--- src/rtl/dram_arbiter.sv ---
// rtl/dram_arbiter.sv - round-robin arbiter sharing one synchronous DRAM between NUM_CORES cores
//
// Purpose: grants one requesting core at a time (round-robin, last-served core
// lowest priority), drives the DRAM address/write port for that core, captures
// read data after MEM_LAT cycles and pulses a one-hot acknowledge.
// Ports:
//   clk, rst_n              clock, asynchronous active-low reset
//   core_req/core_we        per-core request level and write flag
//   core_addr/core_wdata    packed per-core address and write data
//   core_ack                one-hot single-cycle completion pulse
//   core_rdata              read data, valid while core_ack is high
//   grant_id, busy          served core index, transaction in progress
//   mem_addr/mem_we/mem_wdata/mem_rdata   DRAM interface
module dram_arbiter #(
    parameter int NUM_CORES = 4,
    parameter int ADDR_W    = 12,
    parameter int DATA_W    = 16,
    parameter int MEM_LAT   = 1
) (
    input  logic                        clk,
    input  logic                        rst_n,
    input  logic [NUM_CORES-1:0]        core_req,
    input  logic [NUM_CORES-1:0]        core_we,
    input  logic [NUM_CORES*ADDR_W-1:0] core_addr,
    input  logic [NUM_CORES*DATA_W-1:0] core_wdata,
    output logic [NUM_CORES-1:0]        core_ack,
    output logic [DATA_W-1:0]           core_rdata,
    output logic [2:0]                  grant_id,
    output logic                        busy,
    output logic [ADDR_W-1:0]           mem_addr,
    output logic                        mem_we,
    output logic [DATA_W-1:0]           mem_wdata,
    input  logic [DATA_W-1:0]           mem_rdata
);

    typedef enum logic [1:0] {
        S_IDLE,
        S_ISSUE,
        S_WAIT,
        S_ACK
    } state_t;

    state_t                 state_q;
    logic [2:0]             last_q;
    logic [2:0]             grant_q;
    logic [7:0]             cnt_q;
    logic                   we_q;
    logic [NUM_CORES-1:0]   ack_q;
    logic [DATA_W-1:0]      rdata_q;
    logic [ADDR_W-1:0]      addr_q;
    logic [DATA_W-1:0]      wdata_q;
    logic                   mem_we_q;
    logic                   busy_q;

    // Round-robin pick: the lowest requester above last_q wins; if none, the
    // lowest requester at or below last_q (wraparound, last_q itself last).
    logic [2:0]             sel_d;
    logic                   hi_found;
    logic [2:0]             hi_idx;
    logic [2:0]             lo_idx;

    always_comb begin
        hi_found = 1'b0;
        hi_idx   = 3'd0;
        lo_idx   = 3'd0;
        for (int i = NUM_CORES - 1; i >= 0; i--) begin
            if (core_req[i]) begin
                if (3'(i) > last_q) begin
                    hi_found = 1'b1;
                    hi_idx   = 3'(i);
                end else begin
                    lo_idx   = 3'(i);
                end
            end
        end
        sel_d = hi_found ? hi_idx : lo_idx;
    end

    logic [ADDR_W-1:0]      addr_d;
    logic [DATA_W-1:0]      wdata_d;
    logic                   we_d;
    logic [NUM_CORES-1:0]   ack_onehot;

    always_comb begin
        addr_d     = '0;
        wdata_d    = '0;
        we_d       = 1'b0;
        ack_onehot = '0;
        for (int i = 0; i < NUM_CORES; i++) begin
            if (sel_d == 3'(i)) begin
                addr_d  = core_addr[i*ADDR_W +: ADDR_W];
                wdata_d = core_wdata[i*DATA_W +: DATA_W];
                we_d    = core_we[i];
            end
            ack_onehot[i] = (grant_q == 3'(i));
        end
    end

    always_ff @(posedge clk or negedge rst_n) begin
        if (!rst_n) begin
            state_q  <= S_IDLE;
            last_q   <= 3'(NUM_CORES - 1);
            grant_q  <= 3'd0;
            cnt_q    <= 8'd0;
            we_q     <= 1'b0;
            ack_q    <= '0;
            rdata_q  <= '0;
            addr_q   <= '0;
            wdata_q  <= '0;
            mem_we_q <= 1'b0;
            busy_q   <= 1'b0;
        end else begin
            case (state_q)
                S_IDLE: begin
                    if (|core_req) begin
                        grant_q  <= sel_d;
                        addr_q   <= addr_d;
                        wdata_q  <= wdata_d;
                        we_q     <= we_d;
                        mem_we_q <= we_d;
                        busy_q   <= 1'b1;
                        state_q  <= S_ISSUE;
                    end
                end
                S_ISSUE: begin
                    // DRAM samples address/data/we on this edge.
                    mem_we_q <= 1'b0;
                    if (we_q) begin
                        ack_q   <= ack_onehot;
                        state_q <= S_ACK;
                    end else begin
                        cnt_q   <= 8'(MEM_LAT - 1);
                        state_q <= S_WAIT;
                    end
                end
                S_WAIT: begin
                    if (cnt_q != 8'd0) begin
                        cnt_q <= cnt_q - 8'd1;
                    end else begin
                        rdata_q <= mem_rdata;
                        ack_q   <= ack_onehot;
                        state_q <= S_ACK;
                    end
                end
                S_ACK: begin
                    ack_q   <= '0;
                    last_q  <= grant_q;
                    busy_q  <= 1'b0;
                    addr_q  <= '0;
                    wdata_q <= '0;
                    we_q    <= 1'b0;
                    state_q <= S_IDLE;
                end
                default: state_q <= S_IDLE;
            endcase
        end
    end

    assign core_ack   = ack_q;
    assign core_rdata = rdata_q;
    assign grant_id   = grant_q;
    assign busy       = busy_q;
    assign mem_addr   = addr_q;
    assign mem_we     = mem_we_q;
    assign mem_wdata  = wdata_q;

endmodule

--- config.mk ---
export PLATFORM = ihp-sg13g2
export DESIGN_NAME = dram_arbiter
export DESIGN_NICKNAME = d
export VERILOG_FILES = /design/src/rtl/dram_arbiter.sv
export SDC_FILE = /design/constraint.sdc
export NUM_CORES = 1
export LEC_CHECK = 0
export BUFFER_PORTS_ARGS = -buffer_cell sg13g2_buf_2
export CORE_UTILIZATION = 35
export DETAILED_ROUTE_END_ITERATION = 8
export GPL_ROUTABILITY_DRIVEN = 0
export PLACE_DENSITY = 0.76
export SETUP_SLACK_MARGIN = 0.5
export SYNTH_ARGS = -nofsm -noshare
export SYNTH_HDL_FRONTEND = slang
export SYNTH_SLANG_ARGS = --single-unit
--- constraint.sdc ---
create_clock -name clk -period 1.6 [get_ports clk]
set_input_delay 0.48 -clock clk [delete_from_list [all_inputs] [get_ports clk]]
set_output_delay 0.48 -clock clk [all_outputs]
set_load 0.005 [all_outputs]
# After elaboration in Yosys (flattened, before gate mapping)
# Cells that the tools add are included.
word_totals:
  ff_bits: 67
  inputBits: 138
  output_inout_bits: 53
  word_cells: 97
classes:
  addsub: 1
  magnitude_cmp: 3
  n_eq_ne: 14
  n_mux: 51
  n_bitwise: 1
  reduce_logical: 16
ops:
  columns: ["cell", "count"]
  rows:
  - ["16-bit 2-to-1 mux", 5]
  - ["12-bit 2-to-1 mux", 5]
  - ["16-bit case mux with 2 select lines", 1]
  - ["3-bit 2-to-1 mux", 10]
  - ["12-bit case mux with 2 select lines", 1]
  - ["8-bit 2-to-1 mux", 2]
  - ["8-bit case mux with 2 select lines", 1]
  - ["1-bit 2-to-1 mux", 13]
  - ["3-bit by 2-bit equality test with 1-bit output, second input constant", 4]
  - ["2-bit 2-to-1 mux", 6]
  - ["4-bit case mux with 3 select lines", 1]
  - ["2-bit != test, second input constant", 5]
  - ["2-bit AND reduction", 5]
  - ["4-bit 2-to-1 mux", 2]
  - ["2-bit case mux with 4 select lines", 1]
  - ["8-bit nonzero test", 1]
  - ["8-bit by 1-bit subtractor with 8-bit output, second input constant", 1]
  - ["3-bit by 1-bit equality test with 1-bit output, second input constant", 2]
  - ["2-bit by 3-bit > comparator with 1-bit output, first input constant", 2]
  - ["3-bit logical NOT", 2]
  - ["1-bit case mux with 2 select lines", 3]
  - ["3-bit AND reduction", 2]
  - ["2-bit nonzero test", 3]
  - ["2-bit equality test, second input constant", 2]
  - ["6 further kinds", 6]

# Longest topological paths before layout
# Gate-level depths: netlist of run 1.
logic_depth:
  word_depth: 16
  depth_mapped: 10
  mapped_depth_nobuf: 5

# Worst setup path after synthesis of run 1
# No wires, ideal clock.
synth_timing:
  kind: "input -> register"
  start: "in core_req[3]"
  end: "reg addr_q[0], in the netlist mem_addr[0]"
  setup_time_ps: 128
  arrival_time_ps: 1446
  required_ps: 1472
  setup_slack_ps: 26
  stages: 10
  path_buffers: 5
  cell_sequence: "buf_2 nor4_1 nand2b_1 buf_2 and2_1 buf_2 buf_8 buf_4 a221oi_1 a22oi_1"
synth_between:
  elab_chain_len: 14
  word_cells_on_any_way: 30
  cone_classes: "4 x eq/ne; 23 x mux; 3 x reduce/logical"
synth_rtl:
  columns: ["element", "line", "source"]
  rows:
  - ["from (decl)", "22", "input logic [NUM_CORES-1:0] core_req,"]
  - ["2-bit 2-to-1 mux", "67", "if (core_req[i]) begin"]
  - ["3-bit 2-to-1 mux", "68", "if (3'(i) > last_q) begin"]
  - ["3-bit 2-to-1 mux", "67", null]
  - ["3-bit 2-to-1 mux", "68", null]
  - ["3-bit 2-to-1 mux (2 in a row)", "67", null]
  - ["3-bit 2-to-1 mux", "76", "sel_d = hi_found ? hi_idx : lo_idx;"]
  - ["3-bit logical NOT", "90", "if (sel_d == 3'(i)) begin"]
  - ["12-bit 2-to-1 mux (4 in a row)", "90", null]
  - ["12-bit 2-to-1 mux", "115", "if (|core_req) begin"]
  - ["12-bit case mux with 2 select lines", "113", "case (state_q)"]
  - ["to (signal assigned)", "117", "addr_q <= addr_d;"]
  - ["to (decl)", "50", "logic [ADDR_W-1:0] addr_q;"]
# Several ways; a longest one is shown, not always the timed one. The select of a mux whose other input is x is not followed.
# A chain may end at the register's enable or synchronous reset.

# Worst setup path in the final report of run 1
layout_timing:
  start: "reg last_q[0]"
  end: "reg addr_q[5], in the netlist mem_addr[5]"
layout_between:
  elab_chain_len: 16
  word_cells_on_any_way: 33
  cone_classes: "3 x order compare; 3 x eq/ne; 26 x mux; 1 x reduce/logical"
layout_rtl:
  columns: ["element", "line", "source"]
  rows:
  - ["from (decl)", "44", "logic [2:0] last_q;"]
  - ["from (signal assigned)", "102", "last_q <= 3'(NUM_CORES - 1);"]
  - ["from (signal assigned)", "147", "last_q <= grant_q;"]
  - ["2-bit by 3-bit > comparator with 1-bit output", "68", null]
  - ["2-bit 2-to-1 mux", "68", null]
  - ["2-bit 2-to-1 mux", "67", null]
  - ["3-bit 2-to-1 mux", "68", null]
  - ["3-bit 2-to-1 mux", "67", null]
  - ["3-bit 2-to-1 mux", "68", null]
  - ["3-bit 2-to-1 mux (2 in a row)", "67", null]
  - ["3-bit 2-to-1 mux (*)", "76", null]
  - ["3-bit logical NOT", "90", null]
  - ["12-bit 2-to-1 mux (3 in a row)", "90", null]
  - ["12-bit 2-to-1 mux (*)", "90", null]
  - ["12-bit 2-to-1 mux (*)", "115", null]
  - ["12-bit case mux with 2 select lines (*)", "113", null]
# Every way passes the cells marked *; elsewhere a longest branch is shown, timed or not. The select of a mux whose other input is x is not followed.

==> results of run 1 <==
==> power by group <==
group | total (mW) | internal [mW] | switching [mW]
sequential | 3.24 | 3.03 | 0.215
combinational | 3.93 | 2.28 | 1.65
clock | 1.29 | 0.782 | 0.506
total | 8.46 | 6.09 | 2.37
==> logic make-up (layout without fill, tap and decap cells) <==
kind of cell	Yosys count	count (layout)	synth area share, %
other	1	1	0.1121
AOI/OAI and AO/OA	123	123	21.49
and+or+nand+nor	122	122	16.28
buffers and inverters	68	423	7.680
DFF	65	65	49.19
muxes	18	18	5.241
==> layer usage <==
metal	wire, um	share of wire (%)
Metal5	20	0.092
Metal4	1393	6.4
Metal3	9332	43
Metal2	11070	51
==> flip-flops by register name, indices dropped and copies added, names as in the netlist <==
register and count:
busy 1, mem_addr 12, core_rdata 16, state_q 2, grant_id 2, core_ack 4, we_q 1, cnt_q 8
last_q 2, mem_wdata 16, mem_we 1
==> layout by cell type, fill, tap and decap left out, types with 2 or more instances in the layout <==
cell / count
a21oi_1: 8
nand3_1: 4
dfrbpq_1: 16
buf_1: 107
a22oi_1: 57
nand2_1: 45
nor3_1: 22
nor2_1: 8
nor2b_1: 2
nor3_2: 12
or2_1: 3
nand2_2: 3
buf_2: 192
nor2b_2: 2
nand2b_1: 3
mux2_1: 11
buf_8: 52
buf_4: 8
inv_1: 51
dfrbpq_2: 49
nor2_2: 4
a21oi_2: 3
nor4_2: 5
buf_16: 12
a221oi_1: 31
o21ai_1: 24
mux2_2: 7
nand3b_1: 2
==> critical path: cells and delay by family, from the launching register on <==
family | cells | cell delay, ns
DFF | 1 | 0.23
AOI/OAI and AO/OA | 3 | 0.36
and+or+nand+nor | 2 | 0.09
buffers and inverters | 3 | 0.38
==> layout make-up <==
type | instances | area (sq um)
Tie cell | 1 | 7.258
Timing Repair Buffer | 354 | 4013
Inverter | 37 | 203.2
Clock inverter | 15 | 81.65
Sequential cell | 65 | 3273
Multi-Input combinational cell | 263 | 2954
Fill cell | 890 | 6984
Clock buffer | 17 | 391.9
==> final timing paths <==
path | end | slack, ns | cells after the start
max | mem_addr[5] | 0.42 | 8
min | mem_wdata[8] | 0.32 | 2
max reg2reg | mem_addr[5] | 0.42 | 8
min reg2reg | mem_wdata[8] | 0.32 | 2
max in group asynchronous | mem_wdata[8] | 0.83 | 3
min in group asynchronous | mem_wdata[11] | 0.37 | 1
==> repair_timing <==
action                                  in CTS  in global routing
endpoints found under the setup margin      96                108
gates cloned                                 0                  0
setup buffers                               59                 41
gates resized for setup                    104                 84
pin swaps                                   18                 66
==> per-stage QoR <==
stage	instances	power [mW]
2_1_floorplan	397	4.706
3_3_place_gp	620	5.507
3_5_place_dp	620	5.596
4_1_cts	711	7.549
5_1_grt	752	8.871
6_report	752	8.460
==> impl_metrics.csv, run 1 <==
group,metric,value,unit
cells_and_area,areaGrowthSynthToFinish,68.70,%
worst_setup_path,crit_top_cell,"a221oi_1",
worst_setup_path,crit_fanout,8,
cts,clkSlewWorstSetupHoldPaths,0.03,ns
min_path,hp-class,"flop to flop",
worst_setup_path,cp-start-kind,"flop",
global_routing,grt_use_metal3,14.95,%
cts,cts_buffer_depth,2,
worst_setup_path,cp_slowest_cell,"dfrbpq_2",
logic_synthesis,synth-seq-cells,65,
run,drv_cap,0,
logic_synthesis,synth_cells,397,
floorplanning,std_cell_rows,35,
global_routing,metal4_usage,0.1401,%
global_routing,grt_use_metal2,23.03,%
power_and_ir_drop,p_per_area,774.4,nW/um^2
global_routing,grt-ovfl-total,0,
timing,rsz0062_at_grt,"true",
global_routing,antenna_found_initial,0,
worst_setup_path,critPathLaunch,"last_q[0]",
global_routing,grt_pass1_wl,30420,um
place,io_buffers,189,
logic_synthesis,syn_area,6476,sq um
worst_setup_path,crit_type,"flop to flop",
floorplanning,io-pin-count,191,
timing,finalSetupTns,0,ns
detailed_routing,drc,0,
timing,drv_fanout,1,
detailed_routing,routed_wirelength,21810,um
worst_setup_path,endpoint_kind,"flop",
detailed_routing,wl_per_cell,29.00,um
global_routing,grt_start_max_net_pins,17,
logic_synthesis,yosys-top-cells-count,"dfrbpq_1 (65), a22oi_1 (57), nand2_1 (48), inv_1 (37), nor3_1 (34)",
logic_synthesis,seq_area_frac_synth,49.19,%
worst_setup_path,path_cells,"nand2_2 -> a221oi_1 -> buf_4 -> buf_1 -> buf_8 -> nor3_2 -> a221oi_1 -> a22oi_1",
timing,slew_violations,0,
logic_synthesis,avgSynthCellArea,16.31,sq um
global_routing,busiest_layer,"Metal2",
cts,ctsHoldBuffers,0,
global_routing,grt_use_total,9.322,%
run_status,violations,"fanout limit",
timing,fin_hold_ws,0.3157,ns
logic_synthesis,ys.flop_type,"dfrbpq_1",
cts,root_buffer,"buf_4",
floorplanning,die_x,171.0,um
timing,setup_violations,0,
detailed_routing,viasPerCell,5.959,
min_path,min_from,"mem_wdata[8]",
cts,clkSinkCount,65,
timing,hold_viol,0,
logic_synthesis,ys_types,29,
worst_setup_path,reg2reg_from,"last_q[0]",
floorplanning,core,17910,sq um
floorplanning,initial_core_util,36.16,%
timing,skew,0.003650,ns
floorplanning,tap_cells,0,
power_and_ir_drop,p_leak,547.1,nW
logic_synthesis,synth_top_area_share,49.19,%
logic_synthesis,yosysWarnings,1,
worst_setup_path,slowest_delay,0.23,ns
worst_setup_path,cp.required,1.80,ns
cells_and_area,postLayoutCoreUtil,61.00,%
cells_and_area,num-nets-final,877,
detailed_routing,initialDrtViolationCount,300,
cts,clk_latency,0.34,ns
timing,relSlewSlack,90.38,%
detailed_routing,dr_total_vias,4481,
place,pre_cts_ws,0.001052,ns
timing,final_period_minus_worst_setup_slack,1.182,ns
place,placed_cell_area,8504,sq um
power_and_ir_drop,ir_drop,16.14,mV
logic_synthesis,post_synth_main_area_contributors,"dfrbpq_1 (49%), a22oi_1 (9.6%), a221oi_1 (7.0%)",
worst_setup_path,cp.arrival,1.39,ns
timing,tightest_slew,0.2411,ns
cells_and_area,fin_area,10920,sq um
cells_and_area,drive_above_1_share,47.07,%
detailed_routing,first_pass_iters,4,
run_status,status,"finished with violations",
floorplanning,fp.dieH,171.0,um
cells_and_area,num_antenna_cells,0,
timing,fin_crit_sh,73.89,%
cts,cts_buffers,17,
detailed_routing,ant_nets,0,
cts,ctsHtreeMaxLevel,4,
timing,setup_slack,0.4177,ns
cts,cts_tree,"done",
place,hpwl,15570,um
logic_synthesis,yosysMostFrequentCell,"dfrbpq_1",
timing,max_freq,845.8,MHz
logic_synthesis,yosys.area.top_type,"dfrbpq_1",
global_routing,first_global_vias,4422,
logic_synthesis,syn_nets,535,
floorplanning,fp.dieArea,29250,sq um
No activity file was read; power rests on OpenSTA's default activity.
==> run 2: changes to the inputs <==
--- a/config.mk
+++ b/config.mk
@@ -5,11 +5,12 @@
 export SDC_FILE = /design/constraint.sdc
 export NUM_CORES = 1
 export LEC_CHECK = 0
+export ABC_AREA = 1
 export BUFFER_PORTS_ARGS = -buffer_cell sg13g2_buf_2
 export CORE_UTILIZATION = 35
 export DETAILED_ROUTE_END_ITERATION = 8
 export GPL_ROUTABILITY_DRIVEN = 0
-export PLACE_DENSITY = 0.76
+export PLACE_DENSITY = 0.74
 export SETUP_SLACK_MARGIN = 0.5
 export SYNTH_ARGS = -nofsm -noshare
 export SYNTH_HDL_FRONTEND = slang
==> constraint.sdc (replaced) <==
create_clock -name clk -period 1 [get_ports clk]
set_input_delay 0.3 -clock clk [delete_from_list [all_inputs] [get_ports clk]]
set_output_delay 0.3 -clock clk [all_outputs]
set_load 0.005 [all_outputs]
==> impl_metrics.csv, run 2 <==
group,metric,value,unit
detailed_routing,routed_wirelength,20950,um
timing,tightest_slew,0.1909,ns
global_routing,antenna_found_initial,0,
min_path,min_from,"mem_rdata[14]",
global_routing,grt_pass1_wl,30690,um
worst_setup_path,worstRegToRegCells,12,
detailed_routing,drc,0,
timing,slew_violations,0,
power_and_ir_drop,p_per_area,1298,nW/um^2
cells_and_area,num-nets-final,1060,
place,io_buffers,189,
cells_and_area,postLayoutCoreUtil,58.38,%
worst_setup_path,endpoint_kind,"flop",
worst_setup_path,crit_fanout,6,
worst_setup_path,crit_type,"flop to flop",
power_and_ir_drop,seqPwrFrac,33.3,%
cells_and_area,num_antenna_cells,0,
worst_setup_path,r2r_end,"mem_addr[2]",
min_path,min_path_cells,2,
power_and_ir_drop,comb_power_share,45.1,%
floorplanning,io-pin-count,191,
cts,clkSlewWorstSetupHoldPaths,0.03,ns
run,drv_cap,0,
cts,cts_buffer_depth,2,
cts,cts_buffers,17,
timing,fin_crit_sh,122.7,%
run_status,violations,"fanout limit, setup timing",
run_status,status,"finished with violations",
floorplanning,fp.dieArea,32640,sq um
place,hpwl,15670,um
logic_synthesis,ys.flop_type,"dfrbpq_1",
power_and_ir_drop,p_leak,641.1,nW
cts,root_buffer,"buf_8",
cells_and_area,fillers,1174,
timing,fin_hold_ws,0.1996,ns
floorplanning,tap_cells,0,
floorplanning,std_cell_rows,38,
floorplanning,die_x,180.7,um
detailed_routing,wl_per_cell,22.40,um
power_and_ir_drop,power.share.clock,21.6,%
detailed_routing,wl_metal3,8682,um
power_and_ir_drop,p_sw_share,28.32,%
cts,clk_latency,0.29,ns
cells_and_area,areaGrowthSynthToFinish,63.69,%
min_path,hp-class,"primary input to flop",
timing,skew,0.005359,ns
timing,drv_fanout,1,
timing,setup_slack,-0.2271,ns
min_path,holdPathEnd,"core_rdata[14]",
power_and_ir_drop,p_int,11.31,mW
cells_and_area,most-common-layout-cells,"buf_2 (200), nand2_1 (124), buf_1 (101), inv_1 (86), nor2_1 (65)",
power_and_ir_drop,ir_drop,17.99,mV
logic_synthesis,ys_types,26,
detailed_routing,initialDrtViolationCount,202,
logic_synthesis,synth-seq-cells,65,
logic_synthesis,yosysMostFrequentCell,"nand2_1",
timing,relSlewSlack,92.39,%
cells_and_area,final_common_cell,"buf_2",
logic_synthesis,seq_area_frac_synth,42.88,%
global_routing,grt-ovfl-total,0,
logic_synthesis,syn_area,7426,sq um
power_and_ir_drop,total_power,15.77,mW
timing,max_freq,814.9,MHz
timing,hold_viol,0,
detailed_routing,dr_total_vias,4602,
logic_synthesis,synth_top_area_share,42.88,%
detailed_routing,ant_nets,0,
cells_and_area,drive_above_1_share,38.82,%
logic_synthesis,synth_cells,572,
worst_setup_path,rrSetupSlack,-0.23,ns
logic_synthesis,syn_nets,710,
floorplanning,initial_core_util,35.67,%
global_routing,first_global_vias,4814,
logic_synthesis,yosysWarnings,1,
logic_synthesis,avgSynthCellArea,12.98,sq um
cts,ctsHtreeMaxLevel,4,
global_routing,grt_use_total,8.179,%
worst_setup_path,reg2reg_from,"last_q[1]",
logic_synthesis,yosys-top-cells-count,"nand2_1 (138), inv_1 (77), nor2_1 (69), dfrbpq_1 (65), nor3_1 (62)",
global_routing,grt_start_max_net_pins,17,
worst_setup_path,cp.arrival,1.40,ns
timing,rsz0062_at_grt,"true",
detailed_routing,viasPerCell,4.922,
detailed_routing,first_pass_iters,4,
worst_setup_path,cp-start-kind,"flop",
detailed_routing,wl_metal2,11750,um
power_and_ir_drop,power_switching,4.466,mW
logic_synthesis,post_synth_main_area_contributors,"dfrbpq_1 (43%), nand2_1 (13%), nor3_1 (7.6%)",
timing,final_period_minus_worst_setup_slack,1.227,ns
timing,setup_violations,58,
logic_synthesis,yosys.area.top_type,"dfrbpq_1",
cts,cts_tree,"done",
floorplanning,fp.dieH,180.7,um
floorplanning,core,20820,sq um
cts,clkSinkCount,65,
worst_setup_path,cp.required,1.17,ns
detailed_routing,wl_metal4,513,um
==> run 2: worst max path at each step <==
stage                               end   startpoint  slack (ns)  cells past startpoint
after floorplan            mem_wdata[6]  core_req[2]       -0.16                     14
after CTS                   mem_addr[2]    last_q[1]       -0.20                     12
final                       mem_addr[2]    last_q[1]       -0.23                     12
after global routing        mem_addr[3]    last_q[1]       -0.35                     12
after global placement    mem_wdata[11]  core_req[1]       -0.35                     13
after detailed placement  mem_wdata[13]  core_req[3]       -0.35                     14
==> run 2: timing repair <==
action | in CTS | in global routing
gates cloned | 0 | 0
resized for setup | 57 | 53
setup buffers | 58 | 16
hold buffers | 0 | 0
endpoints found under the hold margin | 0 | 0
endpoints found under the setup margin | 140 | 117
pin swaps | 8 | 6
==> run 2: power by group through the flow <==
stage | sequential [mW] | combinational (mW) | clock (mW)
3_5_place_dp | 5.25 | 5.61 | 0
3_3_place_gp | 5.22 | 5.55 | 0
5_1_grt | 5.32 | 7.77 | 3.58
2_1_floorplan | 5.19 | 3.14 | 0
4_1_cts | 5.20 | 6.41 | 3.46
6_report | 5.26 | 7.11 | 3.41
==> run 2: metrics by stage <==
stage	cell area, sq um	setup WS, ns	TNS, ns	cells
after floorplan	7555	-0.1576	-5.178	572
after global placement	10020	-0.3494	-12.17	829
after detailed placement	10020	-0.3461	-12.44	829
after CTS	11630	-0.2013	-8.093	919
after global routing	12160	-0.3458	-15.52	935
final	12160	-0.2271	-9.363	935
==> run 2: final cells by class <==
class	instances	area, sq um	share of cell area [%]
clock buffer	17	749.3	6.164
clock inverter	15	81.65	0.6716
inverter	78	448.2	3.687
multi-input combinational	398	3665	30.15
sequential	65	3226	26.54
tie	1	7.258	0.05970
timing repair buffer	361	3979	32.73
==> run 2: worst max-delay path: stages, from the launching register on <==
cell and delay (ns):
dfrbpq_2 0.20, nor2_2 0.09, nor2_2 0.07, nor3_2 0.09, nand2_1 0.07, nand2_2 0.08
buf_2 0.13, buf_2 0.12, nor3_1 0.05, nor2_1 0.08, nand2_1 0.06, nand2_1 0.04
nand2_1 0.04
==> run 2: kinds of logic after synthesis <==
kind of cell	count (synthesis)	share of synthesized area (%)
AO/OA/AOI/OAI	22	2.736
XOR/XNOR	1	0.1955
buffers and inverters	108	10.77
flip-flops	65	42.88
multiplexers	16	3.909
other	1	0.09773
AND/OR/NAND/NOR	359	39.41
==> run 2: per-layer routing <==
metal / track usage [%] / share of wire, %
Metal5: 0 / 0
Metal4: 0.1914 / 2.4
Metal3: 12.77 / 41
Metal2: 20.66 / 56
==> run 3: changes to the inputs <==
--- a/config.mk
+++ b/config.mk
@@ -7,6 +7,7 @@
 export LEC_CHECK = 0
 export ABC_AREA = 1
 export BUFFER_PORTS_ARGS = -buffer_cell sg13g2_buf_2
+export CORE_ASPECT_RATIO = 1.1
 export CORE_UTILIZATION = 35
 export DETAILED_ROUTE_END_ITERATION = 8
 export GPL_ROUTABILITY_DRIVEN = 0
==> impl_metrics.csv, run 3 (synthesis gave the netlist of run 2 again) <==
group,metric,value,unit
run_status,status,"finished with violations",
run_status,violations,"fanout limit, setup timing",
detailed_routing,routed_wirelength,22040,um
timing,rsz0062_at_grt,"true",
cells_and_area,fin_area,12880,sq um
detailed_routing,drc,0,
floorplanning,fp.dieArea,32650,sq um
timing,tightest_slew,0.1935,ns
timing,finalSetupTns,-12.14,ns
detailed_routing,first_pass_iters,4,
global_routing,antenna_found_initial,0,
timing,hold_viol,0,
detailed_routing,initialDrtViolationCount,235,
timing,max_freq,776.7,MHz
cts,clk_latency,0.30,ns
cells_and_area,fillers,1101,
cells_and_area,num_antenna_cells,0,
power_and_ir_drop,p_per_area,1287,nW/um^2
timing,slew_violations,0,
timing,final_period_minus_worst_setup_slack,1.288,ns
worst_setup_path,endpoint_kind,"flop",
floorplanning,fp.dieH,187.8,um
run,drv_cap,0,
power_and_ir_drop,ir_drop,22.29,mV
cts,clkSinkCount,65,
global_routing,grt_start_max_net_pins,17,
detailed_routing,wl_per_cell,23.40,um
timing,fin_crit_sh,128.8,%
place,place_inst,835,
floorplanning,die_x,173.9,um
worst_setup_path,cp-start-kind,"flop",
worst_setup_path,cp.required,1.18,ns
min_path,hp-class,"primary input to flop",
cells_and_area,postLayoutCoreUtil,61.60,%
min_path,min_path_cells,2,
floorplanning,io-pin-count,191,
detailed_routing,ant_nets,0,
worst_setup_path,crit_fanout,8,
timing,relSlewSlack,92.28,%
cts,cts_tree,"done",
floorplanning,initial_core_util,35.53,%
cells_and_area,seq_area,3230,sq um
global_routing,grt-ovfl-total,0,
floorplanning,tap_cells,0,
place,placed_cell_area,10020,sq um
cells_and_area,multi_input_area,4042,sq um
timing,drv_fanout,1,
timing,setup_slack,-0.2876,ns
cts,ctsHtreeMaxLevel,4,
worst_setup_path,cp.arrival,1.46,ns
cells_and_area,drive_above_1_share,47.66,%
cells_and_area,num-nets-final,1067,
cells_and_area,areaGrowthSynthToFinish,73.37,%
power_and_ir_drop,p_leak,623.9,nW
cts,cts_buffers,17,
global_routing,grt_pass1_wl,31900,um
cts,root_buffer,"buf_8",
cells_and_area,layout.cells.non_filler,942,
global_routing,grt_use_total,8.624,%
cts,cts_buffer_depth,2,
cts,clkSlewWorstSetupHoldPaths,0.03,ns
floorplanning,std_cell_rows,40,
floorplanning,core,20900,sq um
cells_and_area,most-common-layout-cells,"buf_2 (196), nand2_1 (112), buf_1 (104), inv_1 (86), nor3_2 (42)",
detailed_routing,viasPerCell,4.954,
worst_setup_path,crit_type,"flop to flop",
place,hpwl,16270,um
cells_and_area,final_common_cell,"buf_2",
global_routing,first_global_vias,4782,
timing,skew,0.01521,ns
detailed_routing,dr_total_vias,4667,
worst_setup_path,worstRegToRegCells,13,
timing,fin_hold_ws,0.1994,ns
place,io_buffers,189,
timing,setup_violations,60,
run 3: changes by cell type in the layout (fill, tap and decap cells not counted), sizes merged:
cell and change:
buf +7
run 3: worst paths after layout:
check,from,end,slack [ns]
max reg2reg,last_q[1],mem_wdata[7],-0.29
max,last_q[1],mem_wdata[7],-0.29
min in group asynchronous,rst_n,mem_wdata[9],0.23
min,mem_rdata[5],core_rdata[5],0.20
min reg2reg,mem_wdata[10],mem_wdata[10],0.30
max in group asynchronous,rst_n,core_rdata[13],0.51
run 3: critical path, cell delays in order, from the launching register on:
cell and delay, ns:
dfrbpq_2 0.19, nor2_2 0.10, nor2_2 0.08, buf_2 0.09
a21oi_2 0.06, nand2_2 0.14, nand2_2 0.08, buf_8 0.10
buf_16 0.08, nor2b_1 0.03, nor2_1 0.07, nand2_1 0.06
nand2_1 0.05, nand2_1 0.04
run 3: final cells by class:
type | instances | share of cell area (%)
timing repair buffer | 368 | 33.44
multi-input combinational | 398 | 31.40
sequential | 65 | 25.08
clock buffer | 17 | 5.820
inverter | 78 | 3.565
clock inverter | 15 | 0.6342
tie | 1 | 0.05637
run 3: repair_timing:
item,CTS,global route
setup endpoints to repair,156,125
setup buffers,54,21
hold buffers,0,0
gates resized for setup,74,146
pin swaps,24,43
run 3: per-layer routing:
layer / routed length [um] / up-vias / track usage (%)
Metal2: 13110 / 2034 / 22.74
Metal4: 358 / 2 / 0
Metal3: 8562 / 86 / 12.88
Metal1: - / 2545 / -
Metal5: 8 / - / 0
run 3: through the flow:
| stage | worst slack, ns | total power [mW] |
|---|---|---|
| floorplan | -0.1576 | 8.326 |
| global placement | -0.4678 | 10.67 |
| detailed placement | -0.4733 | 10.76 |
| CTS | -0.2599 | 15.27 |
| global route | -0.3936 | 17.46 |
| finish | -0.2876 | 16.57 |
run 3: where the power goes:
part	switching, mW	internal (mW)
Combinational	3.53	4.35
Sequential	0.340	4.93
Clock	0.986	2.44
